`src/rtl/meas_frame_sched.sv`:
```
// Measurement frame scheduler: snapshots pending results on tick and streams a framed packet to a UART.
// Optional checksum byte before the tail is enabled with the FRAME_CHECKSUM_EN macro.
module meas_frame_sched #(
    parameter logic [7:0] HDR  = 8'hA5,
    parameter logic [7:0] TAIL = 8'h5A
) (
    input  logic        clk,
    input  logic        rst,
    input  logic        tick,
    input  logic [31:0] pinlv,
    input  logic [31:0] cycle,
    input  logic [31:0] duty_cycle,
    input  logic        pinlv_vld,
    input  logic        cycle_vld,
    input  logic        duty_vld,
    output logic [7:0]  tx_data,
    output logic        tx_start,
    input  logic        tx_busy,
    output logic        frame_busy,
    output logic        overrun
);

    // IDLE wait tick | LOAD snapshot+mask | SEND tx_start pulse | WAIT_ACK busy rise
    // WAIT_DONE busy fall | NEXT advance slot or finish after TAIL
    typedef enum logic [2:0] {
        S_IDLE,
        S_LOAD,
        S_SEND,
        S_WAIT_ACK,
        S_WAIT_DONE,
        S_NEXT
    } state_t;

    localparam logic [3:0] SLOT_HDR   = 4'd0;
    localparam logic [3:0] SLOT_MASK  = 4'd1;
    localparam logic [3:0] SLOT_PINLV = 4'd2;
    localparam logic [3:0] SLOT_CYCLE = 4'd6;
    localparam logic [3:0] SLOT_DUTY  = 4'd10;
    localparam logic [3:0] SLOT_CHK   = 4'd14;
    localparam logic [3:0] SLOT_TAIL  = 4'd15;

    state_t      state_q;
    logic [31:0] hold_pinlv_q;
    logic [31:0] hold_cycle_q;
    logic [31:0] hold_duty_q;
    logic [2:0]  pend_q;
    logic [2:0]  pend_d;
    logic [31:0] snap_pinlv_q;
    logic [31:0] snap_cycle_q;
    logic [31:0] snap_duty_q;
    logic [2:0]  mask_q;
    logic [3:0]  idx_q;
    logic [3:0]  idx_d;
    logic [7:0]  byte_d;
    logic [3:0]  off_d;
    logic [31:0] word_d;
    logic [7:0]  tx_data_q;
    logic        tx_start_q;
    logic [2:0]  vld_vec;

    function automatic logic [3:0] next_slot(input logic [3:0] cur, input logic [2:0] m);
        logic [3:0] n;
        n = cur + 4'd1;
        if (n == SLOT_PINLV && !m[0]) n = SLOT_CYCLE;
        if (n == SLOT_CYCLE && !m[1]) n = SLOT_DUTY;
        if (n == SLOT_DUTY  && !m[2]) n = SLOT_CHK;
`ifndef FRAME_CHECKSUM_EN
        if (n == SLOT_CHK) n = SLOT_TAIL;
`endif
        return n;
    endfunction

`ifdef FRAME_CHECKSUM_EN
    logic [7:0] chk_d;

    function automatic logic [7:0] xor4(input logic [31:0] w);
        return w[31:24] ^ w[23:16] ^ w[15:8] ^ w[7:0];
    endfunction

    always_comb begin
        chk_d = {5'b0, mask_q};
        if (mask_q[0]) chk_d = chk_d ^ xor4(snap_pinlv_q);
        if (mask_q[1]) chk_d = chk_d ^ xor4(snap_cycle_q);
        if (mask_q[2]) chk_d = chk_d ^ xor4(snap_duty_q);
    end
`endif

    assign vld_vec = {duty_vld, cycle_vld, pinlv_vld};

    // Captured flags clear on LOAD, but a strobe in that same cycle re-arms its flag.
    assign pend_d = ((state_q == S_LOAD) ? 3'b000 : pend_q) | vld_vec;

    always_ff @(posedge clk or posedge rst) begin
        if (rst) begin
            hold_pinlv_q <= 32'h0;
            hold_cycle_q <= 32'h0;
            hold_duty_q  <= 32'h0;
            pend_q       <= 3'b000;
        end else begin
            if (pinlv_vld) hold_pinlv_q <= pinlv;
            if (cycle_vld) hold_cycle_q <= cycle;
            if (duty_vld)  hold_duty_q  <= duty_cycle;
            pend_q <= pend_d;
        end
    end

    always_comb begin
        idx_d  = next_slot(idx_q, mask_q);
        off_d  = idx_d - SLOT_PINLV;
        word_d = snap_duty_q;
        case (off_d[3:2])
            2'd0:    word_d = snap_pinlv_q;
            2'd1:    word_d = snap_cycle_q;
            default: word_d = snap_duty_q;
        endcase
        byte_d = word_d[31:24];
        case (off_d[1:0])
            2'd0:    byte_d = word_d[31:24];
            2'd1:    byte_d = word_d[23:16];
            2'd2:    byte_d = word_d[15:8];
            default: byte_d = word_d[7:0];
        endcase
        case (idx_d)
            SLOT_HDR:  byte_d = HDR;
            SLOT_MASK: byte_d = {5'b0, mask_q};
`ifdef FRAME_CHECKSUM_EN
            SLOT_CHK:  byte_d = chk_d;
`endif
            SLOT_TAIL: byte_d = TAIL;
            default:   ;
        endcase
    end

    always_ff @(posedge clk or posedge rst) begin
        if (rst) begin
            state_q      <= S_IDLE;
            snap_pinlv_q <= 32'h0;
            snap_cycle_q <= 32'h0;
            snap_duty_q  <= 32'h0;
            mask_q       <= 3'b000;
            idx_q        <= SLOT_HDR;
            tx_data_q    <= 8'h00;
            tx_start_q   <= 1'b0;
        end else begin
            tx_start_q <= 1'b0;
            case (state_q)
                S_IDLE: begin
                    if (tick && (|pend_q)) state_q <= S_LOAD;
                end
                S_LOAD: begin
                    snap_pinlv_q <= hold_pinlv_q;
                    snap_cycle_q <= hold_cycle_q;
                    snap_duty_q  <= hold_duty_q;
                    mask_q       <= pend_q;
                    idx_q        <= SLOT_HDR;
                    tx_data_q    <= HDR;
                    tx_start_q   <= 1'b1;
                    state_q      <= S_SEND;
                end
                S_SEND: begin
                    state_q <= S_WAIT_ACK;
                end
                S_WAIT_ACK: begin
                    if (tx_busy) state_q <= S_WAIT_DONE;
                end
                S_WAIT_DONE: begin
                    if (!tx_busy) state_q <= S_NEXT;
                end
                S_NEXT: begin
                    if (idx_q == SLOT_TAIL) begin
                        idx_q   <= SLOT_HDR;
                        state_q <= S_IDLE;
                    end else begin
                        idx_q      <= idx_d;
                        tx_data_q  <= byte_d;
                        tx_start_q <= 1'b1;
                        state_q    <= S_SEND;
                    end
                end
                default: state_q <= S_IDLE;
            endcase
        end
    end

    assign tx_data    = tx_data_q;
    assign tx_start   = tx_start_q;
    assign frame_busy = (state_q != S_IDLE);
    assign overrun    = tick && (state_q != S_IDLE);

endmodule
```
`config.mk`:
```
export PLATFORM = asap7
export DESIGN_NAME = meas_frame_sched
export DESIGN_NICKNAME = d
export VERILOG_FILES = /design/src/rtl/meas_frame_sched.sv
export SDC_FILE = /design/constraint.sdc
export NUM_CORES = 1
export LEC_CHECK = 0
export BUFFER_PORTS_ARGS = -buffer_cell BUFx2_ASAP7_75t_R
export CAP_MARGIN = 5
export CORE_ASPECT_RATIO = 0.5
export CORE_UTILIZATION = 30
export CORNER = BC
export CTS_BUF_LIST = BUFx4_ASAP7_75t_R BUFx8_ASAP7_75t_R BUFx16f_ASAP7_75t_R
export CTS_CLUSTER_SIZE = 28
export DETAILED_ROUTE_END_ITERATION = 8
export PLACE_DENSITY = 0.49
export SYNTH_ARGS = -nofsm -noshare
export SYNTH_HDL_FRONTEND = slang
export SYNTH_SLANG_ARGS = --single-unit
```
`constraint.sdc`:
```
# times in ps, capacitances in fF
create_clock -name clk -period 1142 [get_ports clk]
set_input_delay 0 -clock clk [delete_from_list [all_inputs] [get_ports clk]]
set_output_delay 0 -clock clk [all_outputs]
set_load 2 [all_outputs]
```
# Word-level counts from Yosys, hierarchy flattened
# Cells that the tools add are included.
[word_totals] register_bits=214 latch_bits=0 ramBits=0 romBits=0 inputBits=103 out_inout_bits=11 word_cells=70 memories=0
[op_classes] addsub=2 n_mul=0 div=0 magnitude_cmp=0 eq_ne=19 n_shift=0 mux=19 n_bitwise=1 reduce_logical=17
[op_table] cell="case mux 32 bit (2 select lines)" count=1
[op_table] cell="case mux 8 bit (3 select lines)" count=2
[op_table] cell="two-way mux 4 bit" count=5
[op_table] cell="case mux 3 bit (6 select lines)" count=1
[op_table] cell="== test 4 bit (second input constant)" count=4
[op_table] cell="case mux 8 bit (2 select lines)" count=1
[op_table] cell="two-way mux 3 bit" count=4
[op_table] cell="two-way mux 8 bit" count=1
[op_table] cell="!= test 2 bit (second input constant)" count=4
[op_table] cell="case mux 4 bit (2 select lines)" count=1
[op_table] cell="== test 3 x 2 -> 1 bit (second input constant)" count=2
[op_table] cell="== test 3 bit (second input constant)" count=2
[op_table] cell="logical AND 1 bit" count=5
[op_table] cell="adder 4 x 1 -> 4 bit (second input constant)" count=1
[op_table] cell="== test 2 x 1 -> 1 bit (second input constant)" count=2
[op_table] cell="== test 4 x 1 -> 1 bit (second input constant)" count=1
[op_table] cell="== test 4 x 2 -> 1 bit (second input constant)" count=1
[op_table] cell="== test 4 x 3 -> 1 bit (second input constant)" count=1
[op_table] cell="zero test 2 bit" count=2
[op_table] cell="zero test 4 bit" count=1
[op_table] cell="subtractor 4 x 2 -> 4 bit (second input constant)" count=1
[op_table] cell="== test 3 x 1 -> 1 bit (second input constant)" count=1
[op_table] cell="zero test 1 bit" count=3
[op_table] cell="zero test 3 bit" count=1
[op_table] cell="10 further kinds" count=10

# Depth between registers and ports, before layout
# Gate-level depths: netlist (run 1).
[depth] ltp_word=19 ltp_mapped=11 depth_no_buf=8

# Worst setup path before layout (run 1)
# OpenSTA, ideal clock, no wires.
[synth_path] path_type="flip-flop to flip-flop" from="register idx_q[1]" to="register tx_data_q[3], in the netlist tx_data[3]" setup_ps=15.1 arrival_ps=261.2 required_time_ps=1126.9 setup_slack_ps=865.7 path_stages_with_launch=11 n_path_buf=2 synth_period_minus_slack_ps=276.3 path_cell_list="DFFASRHQNx1 -> BUFx6f -> OR2x2 -> OA22x2 -> AOI22x1 -> AOI21x1 -> BUFx3 -> OA22x2 -> OA211x2 -> OA211x2 -> OAI21x1"
[synth_between] elab_chain_cells=19 word_cells_on_any_way=29 classes_between="2 x add/sub; 11 x eq/ne; 9 x mux; 7 x reduce/logical"
[synth_lines] item="start: declaration" line_no="52" text="logic [3:0] idx_q;"
[synth_lines] item="start signal: assignment" line_no="174" text="idx_q <= idx_d;"
[synth_lines] item="adder 4 x 1 -> 4 bit" line_no="63" text="n = cur + 4'd1;"
[synth_lines] item="== test 4 x 2 -> 1 bit" line_no="64" text="if (n == SLOT_PINLV && !m[0]) n = SLOT_CYCLE;"
[synth_lines] item="logical AND 1 bit" line_no="64"
[synth_lines] item="two-way mux 4 bit" line_no="64"
[synth_lines] item="== test 4 x 3 -> 1 bit" line_no="65" text="if (n == SLOT_CYCLE && !m[1]) n = SLOT_DUTY;"
[synth_lines] item="logical AND 1 bit" line_no="65"
[synth_lines] item="two-way mux 4 bit" line_no="65"
[synth_lines] item="== test 4 bit" line_no="66" text="if (n == SLOT_DUTY && !m[2]) n = SLOT_CHK;"
[synth_lines] item="[... 3 more ...]"
[synth_lines] item="two-way mux 4 bit" line_no="68" text="if (n == SLOT_CHK) n = SLOT_TAIL;"
[synth_lines] item="subtractor 4 x 2 -> 4 bit" line_no="109" text="off_d = idx_d - SLOT_PINLV;"
[synth_lines] item="== test 2 x 1 -> 1 bit or zero test 2 bit (tied branches)" line_no="111" text="case (off_d[3:2])"
[synth_lines] item="case mux 32 bit (2 select lines)" line_no="111"
[synth_lines] item="case mux 8 bit (3 select lines)" line_no="117" text="case (off_d[1:0])"
[synth_lines] item="case mux 8 bit (3 select lines)" line_no="123" text="case (idx_d)"
[synth_lines] item="two-way mux 8 bit" line_no="170" text="if (idx_q == SLOT_TAIL) begin"
[synth_lines] item="case mux 8 bit (2 select lines)" line_no="146" text="case (state_q)"
[synth_lines] item="end signal: assignment" line_no="175" text="tx_data_q <= byte_d;"
[synth_lines] item="end: declaration" line_no="57" text="logic [7:0] tx_data_q;"
# Parallel ways exist; a longest one is shown, timed or not. The select of a mux whose other input is x is not followed.
# A chain may end at the register's enable or synchronous reset.

# Final worst setup path (run 1)
# Ends and elaborated chain as after synthesis.

==> results.md, run 1 <==
- Overall Power: ~1200 uW
- Layout area overhead: 38.2%
- M4 wire length: approximately 270 um
- Gate Count Post-Synth: 940
- Relative slew margins: 0.254
- Die ar.: between 600 and 700 sq um
- Post-synth top flop: DFFASRHQNx1
- Port Buf Inserts: approximately 110
- Commonest cells post-synth: DFFASRHQNx1 (214), NAND2x1 (130), OA21x2 (126)
- Total track usage: 0.0728
- N_diodes: 0
- Final Max Tran Viols: 0
- Min-delay worst type: input port to flip-flop
- Leak: approximately 0.11 uW
- Die Wd: about 34 um
- Reg2reg start: idx_q[1]$_DFFE_PP0P_
- DRT Pass-1 Iters: 4
- Top-level port count: between 100 and 150
- Worst EP required: approximately 1200 ps
- Synthesis-stage register bit count: between 200 and 250
- Critical Path AT: 466 ps
- Worst r2r dst: tx_data[3]$_DFFE_PP0P_
- Area leader, netlist: DFFASRHQNx1
- Capture point of the worst path: tx_data[3]$_DFFE_PP0P_
- CTS root buffer: BUFx8
- CP startpoint kind: flip-flop
- Share of layout cells above drive strength 1: 0.529
- FILL cells: 2435
- Status: completed
- R2r worst-path depth: 8
- Largest net degree at the start of global routing: about 120
- CTS max path bufs: 3
- Synth area leaders: DFFASRHQNx1 (54%), OA21x2 (8.5%), NAND2x1 (7.5%)
- Netlist cell types: 36
- CTS Buf Count: 13
- Most numerous cell in the Yosys netlist: DFFASRHQNx1
- CP max FO: 24
- Cell Count Post-Placement: around 1400
- Global-route wire length before repair: approximately 5600 um
- Fin. Hold Viols: 0
- Total Routed Length: roughly 3900 um
- RSZ-0062 raised after global routing: false
- Final ANT Viol Nets: 0
- Top cell type's share of synthesized area: 0.535
- Sequential area share after synthesis: 0.535
- Crit. End Element: flip-flop
- Wl on M2: roughly 1600 um
- Post-route non-filler standard cell count: ~1900
- Core area: ~500 sq um
- Total power per unit cell area: 5580 nW/um^2
- Total global routing overflow: 0
- Post-route DRC: 0
- # Max-Cap Violations: 0
- Post-Syn Area: 152 sq um
- Maximum VDD drop: 1920 uV
- Vias in the first global route: between 10000 and 15000
- Part of the cycle the worst path needs: 0.367
- DR iter-0 viols: ~250
- DR vias: around 12000
- Slew at the pin closest to its max-slew limit: between 200 and 250 ps
- Final net count: around 1800
- Drt wl/cell: between 2 and 2.5 um
- Final setup viols: 0
- WS Path Type: flip-flop to flip-flop
- Placement Setup Slack: roughly 740 ps
- Max Clock Skew: ~5.3 ps
- H-tree levels: 1
- Tmin final: around 420 ps
- Row Count: 58
- Clk slew on worst S/H paths: about 14 ps
- Initial Util: 0.305
- Gpl congestion: approximately 0.59
- Worst hold slack: 1.77 ps
- Ys Warns: 1
- CTS Sinks: approximately 210
- Die Ht: roughly 18 um
- F_max: ~2400 MHz
- Start point of the critical path: idx_q[1]$_DFFE_PP0P_
- Setup total negative slack: 0 ps
- WL M3: around 1900 um
- Post-synth ARST share: 1.00
- CTS tree: built
- Flop2flop setup slack: around 720 ps
- Worst Setup Slack, final: around 720 ps
- Routed vias/inst: between 6 and 7
- Cts repair resizes: 0
- Skew-Pair Late Insertion Delay: between 60 and 70 ps
- Syn Area/Cell: 0.161 sq um
- Detailed placement HPWL: 2620 um
## worst min-delay path by stage
stage / slack (ps) / start / to / depth (start not counted)
finish: 2 / pinlv[8] / hold_pinlv_q[8]$_DFFE_PP0P_ / 6
global route: 0.2 / pinlv[8] / hold_pinlv_q[8]$_DFFE_PP0P_ / 6
detailed placement: 16 / rst / hold_cycle_q[9]$_DFFE_PP0P_ / 2
CTS: -49 / duty_cycle[31] / hold_duty_q[31]$_DFFE_PP0P_ / 2
global placement: 16 / rst / hold_cycle_q[9]$_DFFE_PP0P_ / 2
floorplan: 4 / cycle[27] / hold_cycle_q[27]$_DFFE_PP0P_ / 1
## cell type report
type                       count  area (sq um)  share of cell area
sequential                   214          81.1               0.387
multi-input combinational    616          63.4               0.303
timing repair buffer         606          44.5               0.213
tie                          214          9.36              0.0447
tap                          146          4.26              0.0203
clock buffer                  15          4.08              0.0195
inverter                      44          2.01             0.00961
clock inverter                 5         0.598             0.00285
## flip-flops by register name, indices dropped and copies added, names as in the netlist, 4 cells and up
| register | flops |
|---|---|
| snap_cycle_q | 32 |
| tx_data | 8 |
| hold_duty_q | 32 |
| snap_pinlv_q | 32 |
| hold_cycle_q | 32 |
| idx_q | 4 |
| snap_duty_q | 32 |
| hold_pinlv_q | 32 |
## stage by stage
step	area, sq um	util
2_1_floorplan	161	-
3_3_place_gp	169	0.340
5_1_grt	209	0.421
6_report	209	0.421
4_1_cts	194	0.390
3_5_place_dp	169	0.340
## timing repair
| item | 4_1_cts | 5_1_grt |
|---|---|---|
| setup buffers | 0 | 0 |
| hold endpoints to repair | 129 | 107 |
| hold buffers | 277 | 211 |
## logic make-up after synthesis
kind of cell | synth area share
AO/OA/AOI/OAI | 0.245
XOR/XNOR | 0.00212
buffers and inverters | 0.0462
flip-flops | 0.535
other | 0.000289
AND/OR/NAND/NOR | 0.172
## layout by cell type (no fill, tap or decap), drive strengths merged, types with 7 or more instances in the layout
cell type / count
AND3: 9
OR3: 31
OR2: 9
OA22: 23
BUF: 621
AOI21: 92
NOR2: 7
OA21: 126
NAND2: 130
AND2: 89
INV: 48
DFFASRHQN: 214
TIEHI: 214
OA211: 16
OAI21: 14
AO21: 23
## worst max-delay path: stages (launching register included)
cell,delay (ps)
DFFASRHQNx1,81
NAND2x1,74
AND2x2,31
AO21x1,61
NAND2x1,53
OA21x2,31
OA211x2,27
OA211x2,23
OAI21x1,9
## metal layers
metal,vias to the layer above,GRT usage,part of all wire
M3,549,0.142,0.48
M1,4520,-,-
M5,2,0.0138,0.039
M6,2,0,0
M4,132,0.0173,0.068
M7,-,0,0
M2,6925,0.184,0.42
## report_power, final
part	switching [uW]	internal [uW]	leakage, uW
registers	89.7	387	0.0262
clock network	102	102	0.00434
logic	239	248	0.0749
total	431	738	0.105
Power figures use the tool's default switching activity.
==> run 2, diff against run 1 <==
clock period = 440 ps   (was 1142 ps; I/O delays follow)
==> results.md, run 2 (same netlist as run 1, synthesis figures left out) <==
- Crit. End Element: flip-flop
- Tmin final: 360 ps (-59.9 ps)
- Drt wl/cell: 2.12 um (+0.46%)
- Final net count: 1820 (+0.44%)
- Leak: 0.106 uW (+0.68%)
- F_max: 2780 MHz (+17%)
- Critical Path AT: 405 ps (-61 ps)
- Max Clock Skew: 6.24 ps (+0.924 ps)
- CTS max path bufs: 3 (unchanged)
- Crit path buffers/inverters: 0 (unchanged)
- Total Routed Length: 3960 um (+0.94%)
- Die Ht: 17.9 um (unchanged)
- DRT Pass-1 Iters: 6 (+2)
- CTS Sinks: 214 (unchanged)
- Area after DPL: 170 sq um (+0.47%)
- Port Buf Inserts: 113 (unchanged)
- Relative slew margins: 0.234 (-0.0206)
- Detailed placement HPWL: 2670 um (+2.0%)
- Maximum VDD drop: 4240 uV (+120%)
- Total track usage: 0.0742 (+0.00133)
- Post-route DRC: 0 (unchanged)
- Die Wd: 33.8 um (unchanged)
- Top-level port count: 114 (unchanged)
- # Max-Cap Violations: 0 (unchanged)
- Gpl congestion: 0.600 (+1.1%)
- Worst EP required: 485 ps (-703 ps)
- Reg area: 81.1 sq um (unchanged)
- Worst-path cell chain: OR2x2 -> OA22x2 -> AOI22x1 -> AOI21x1 -> OA22x2 -> OA222x2 -> OA211x2 -> AOI221x1
- DR vias: 12300 (+1.2%)
- N_diodes: 0 (unchanged)
- WS Path Type: flip-flop to flip-flop
- CTS root buffer: BUFx8
- Skew-Pair Late Insertion Delay: 64 ps (+2 ps)
- Status: finished, violations left
- CP max stage delay: 74 ps (-7 ps)
- Vias in the first global route: 10600 (+1.4%)
- DR iter-0 viols: 275 (+12%)
- Die ar.: 605 sq um (unchanged)
- Part of the cycle the worst path needs: 0.818 (+0.450)
- Failing checks: hold timing
- Final ANT Viol Nets: 0 (unchanged)
- Most common cell on crit path: OA22x2
- Total power per unit cell area: 14500 nW/um^2 (+160%)
- CTS tree: built
- Worst hold slack: -0.468 ps (-2.24 ps)
- CTS Buf Count: 13 (unchanged)
- Layout Cell Area excl Fill: 210 sq um (+0.27%)
- Total global routing overflow: 0 (unchanged)
- Share of layout cells above drive strength 1: 0.532 (+0.00246)
- CP startpoint kind: flip-flop
- Global-route wire length before repair: 5760 um (+2.1%)
- RSZ-0062 raised after global routing: false
- Core area: 497 sq um (unchanged)
- Final setup viols: 0 (unchanged)
- Most frequent cells in the layout: BUFx2 (603), DFFASRHQNx1 (214), TIEHIx1 (214), NAND2x1 (130), OA21x2 (126)
- Min-delay worst type: input port to flip-flop
- Area occupied by multi-input gates: 63.4 sq um (unchanged)
- Commonest non-fill, non-tap cell in the layout: BUFx2
- Slew at the pin closest to its max-slew limit: 245 ps (+6.60 ps)
- Layout area overhead: 38.5%
- Largest delay contributor family on the critical path: compound AO/OA/AOI/OAI gates
- Post-CTS Setup Inserts: 0 (unchanged)
- Largest net degree at the start of global routing: 79 (-35%)
- Routed vias/inst: 6.57 (+0.72%)
- Final Max Tran Viols: 0 (unchanged)
- H-tree levels: 1 (unchanged)
- FILL cells: 2441 (+0.25%)
- Setup total negative slack: 0 ps (unchanged)
- Slowest CP cell: DFFASRHQNx1
- CP max FO: 27 (+13%)
- Initial Util: 0.305 (unchanged)
- Fin. Hold Viols: 1 (+1)
- Row Count: 58 (unchanged)
- Flop2flop setup slack: 80 ps (-642 ps)
- Clk slew on worst S/H paths: 14 ps (about the same)
==> run 2: cell count changes in the layout (fill, tap and decap cells not counted) <==
| cell | before | now |
|---|---|---|
| BUFx3 | 3 | 7 |
| BUFx4 | 0 | 4 |
| BUFx6f | 1 | 4 |
| BUFx2 | 601 | 603 |
| BUFx16f | 11 | 10 |
| CKINVDCx8 | 1 | 0 |
| INVx2 | 6 | 5 |
| INVx3 | 2 | 1 |
==> run 2: layer usage <==
metal,track usage,vias to the layer above,routed length [um]
M1,-,4537,-
M4,0.0219,134,314
M2,0.184,7030,1620
M6,0,0,0
M3,0.144,576,1890
M7,0,-,0
M5,0.0133,0,140
==> run 2: area by class of cell <==
| cell class | count | share of cell area |
|---|---|---|
| Sequential cell | 214 | 0.386 |
| Multi-Input combinational cell | 616 | 0.302 |
| Timing Repair Buffer | 614 | 0.215 |
| Tie cell | 214 | 0.0446 |
| Clock buffer | 19 | 0.0214 |
| Tap cell | 146 | 0.0203 |
| Inverter | 44 | 0.00958 |
| Clock inverter | 2 | 0.000694 |
==> run 2: metrics by stage <==
step                      total power (uW)  hold WS (ps)  utilization  instances  setup WS (ps)
after CTS                             3000         -48.8        0.391       1656           86.6
final                                 3050        -0.468        0.422       1869           80.3
after global routing                  3150         0.304        0.422       1869           69.9
after detailed placement              2410          13.3        0.341       1358           89.2
after floorplan                       2230          4.43            -       1153           34.5
after global placement                2400          14.6        0.341       1358           95.3
==> run 2: final timing paths <==
path,startpoint,to,cells after the start
setup / recovery,idx_q[0]$_DFFE_PP0P_,tx_data[7]$_DFFE_PP0P_,8
hold / removal,cycle[13],hold_cycle_q[13]$_DFFE_PP0P_,6
setup reg to reg,idx_q[0]$_DFFE_PP0P_,tx_data[7]$_DFFE_PP0P_,8
hold reg to reg,snap_cycle_q[31]$_DFFE_PP0P_,snap_cycle_q[31]$_DFFE_PP0P_,1
max in group asynchronous,rst,hold_duty_q[29]$_DFFE_PP0P_,6
min in group asynchronous,rst,snap_cycle_q[25]$_DFFE_PP0P_,6
==> run 2: report_power, final <==
group	switching, uW	internal (uW)
combinational	633	644
clock	259	282
sequential	227	1000
==> run 2: what timing repair did <==
action,in CTS,in global routing
resized for setup,0,0
hold buffers,277,213
hold endpoints to repair,125,99
==> run 2: worst reg2reg max path, stage delays in order (launching register included) <==
cell	delay, ps
DFFASRHQNx1	74
OR2x2	41
OA22x2	31
AOI22x1	34
AOI21x1	62
OA22x2	43
OA222x2	23
OA211x2	26
AOI221x1	11
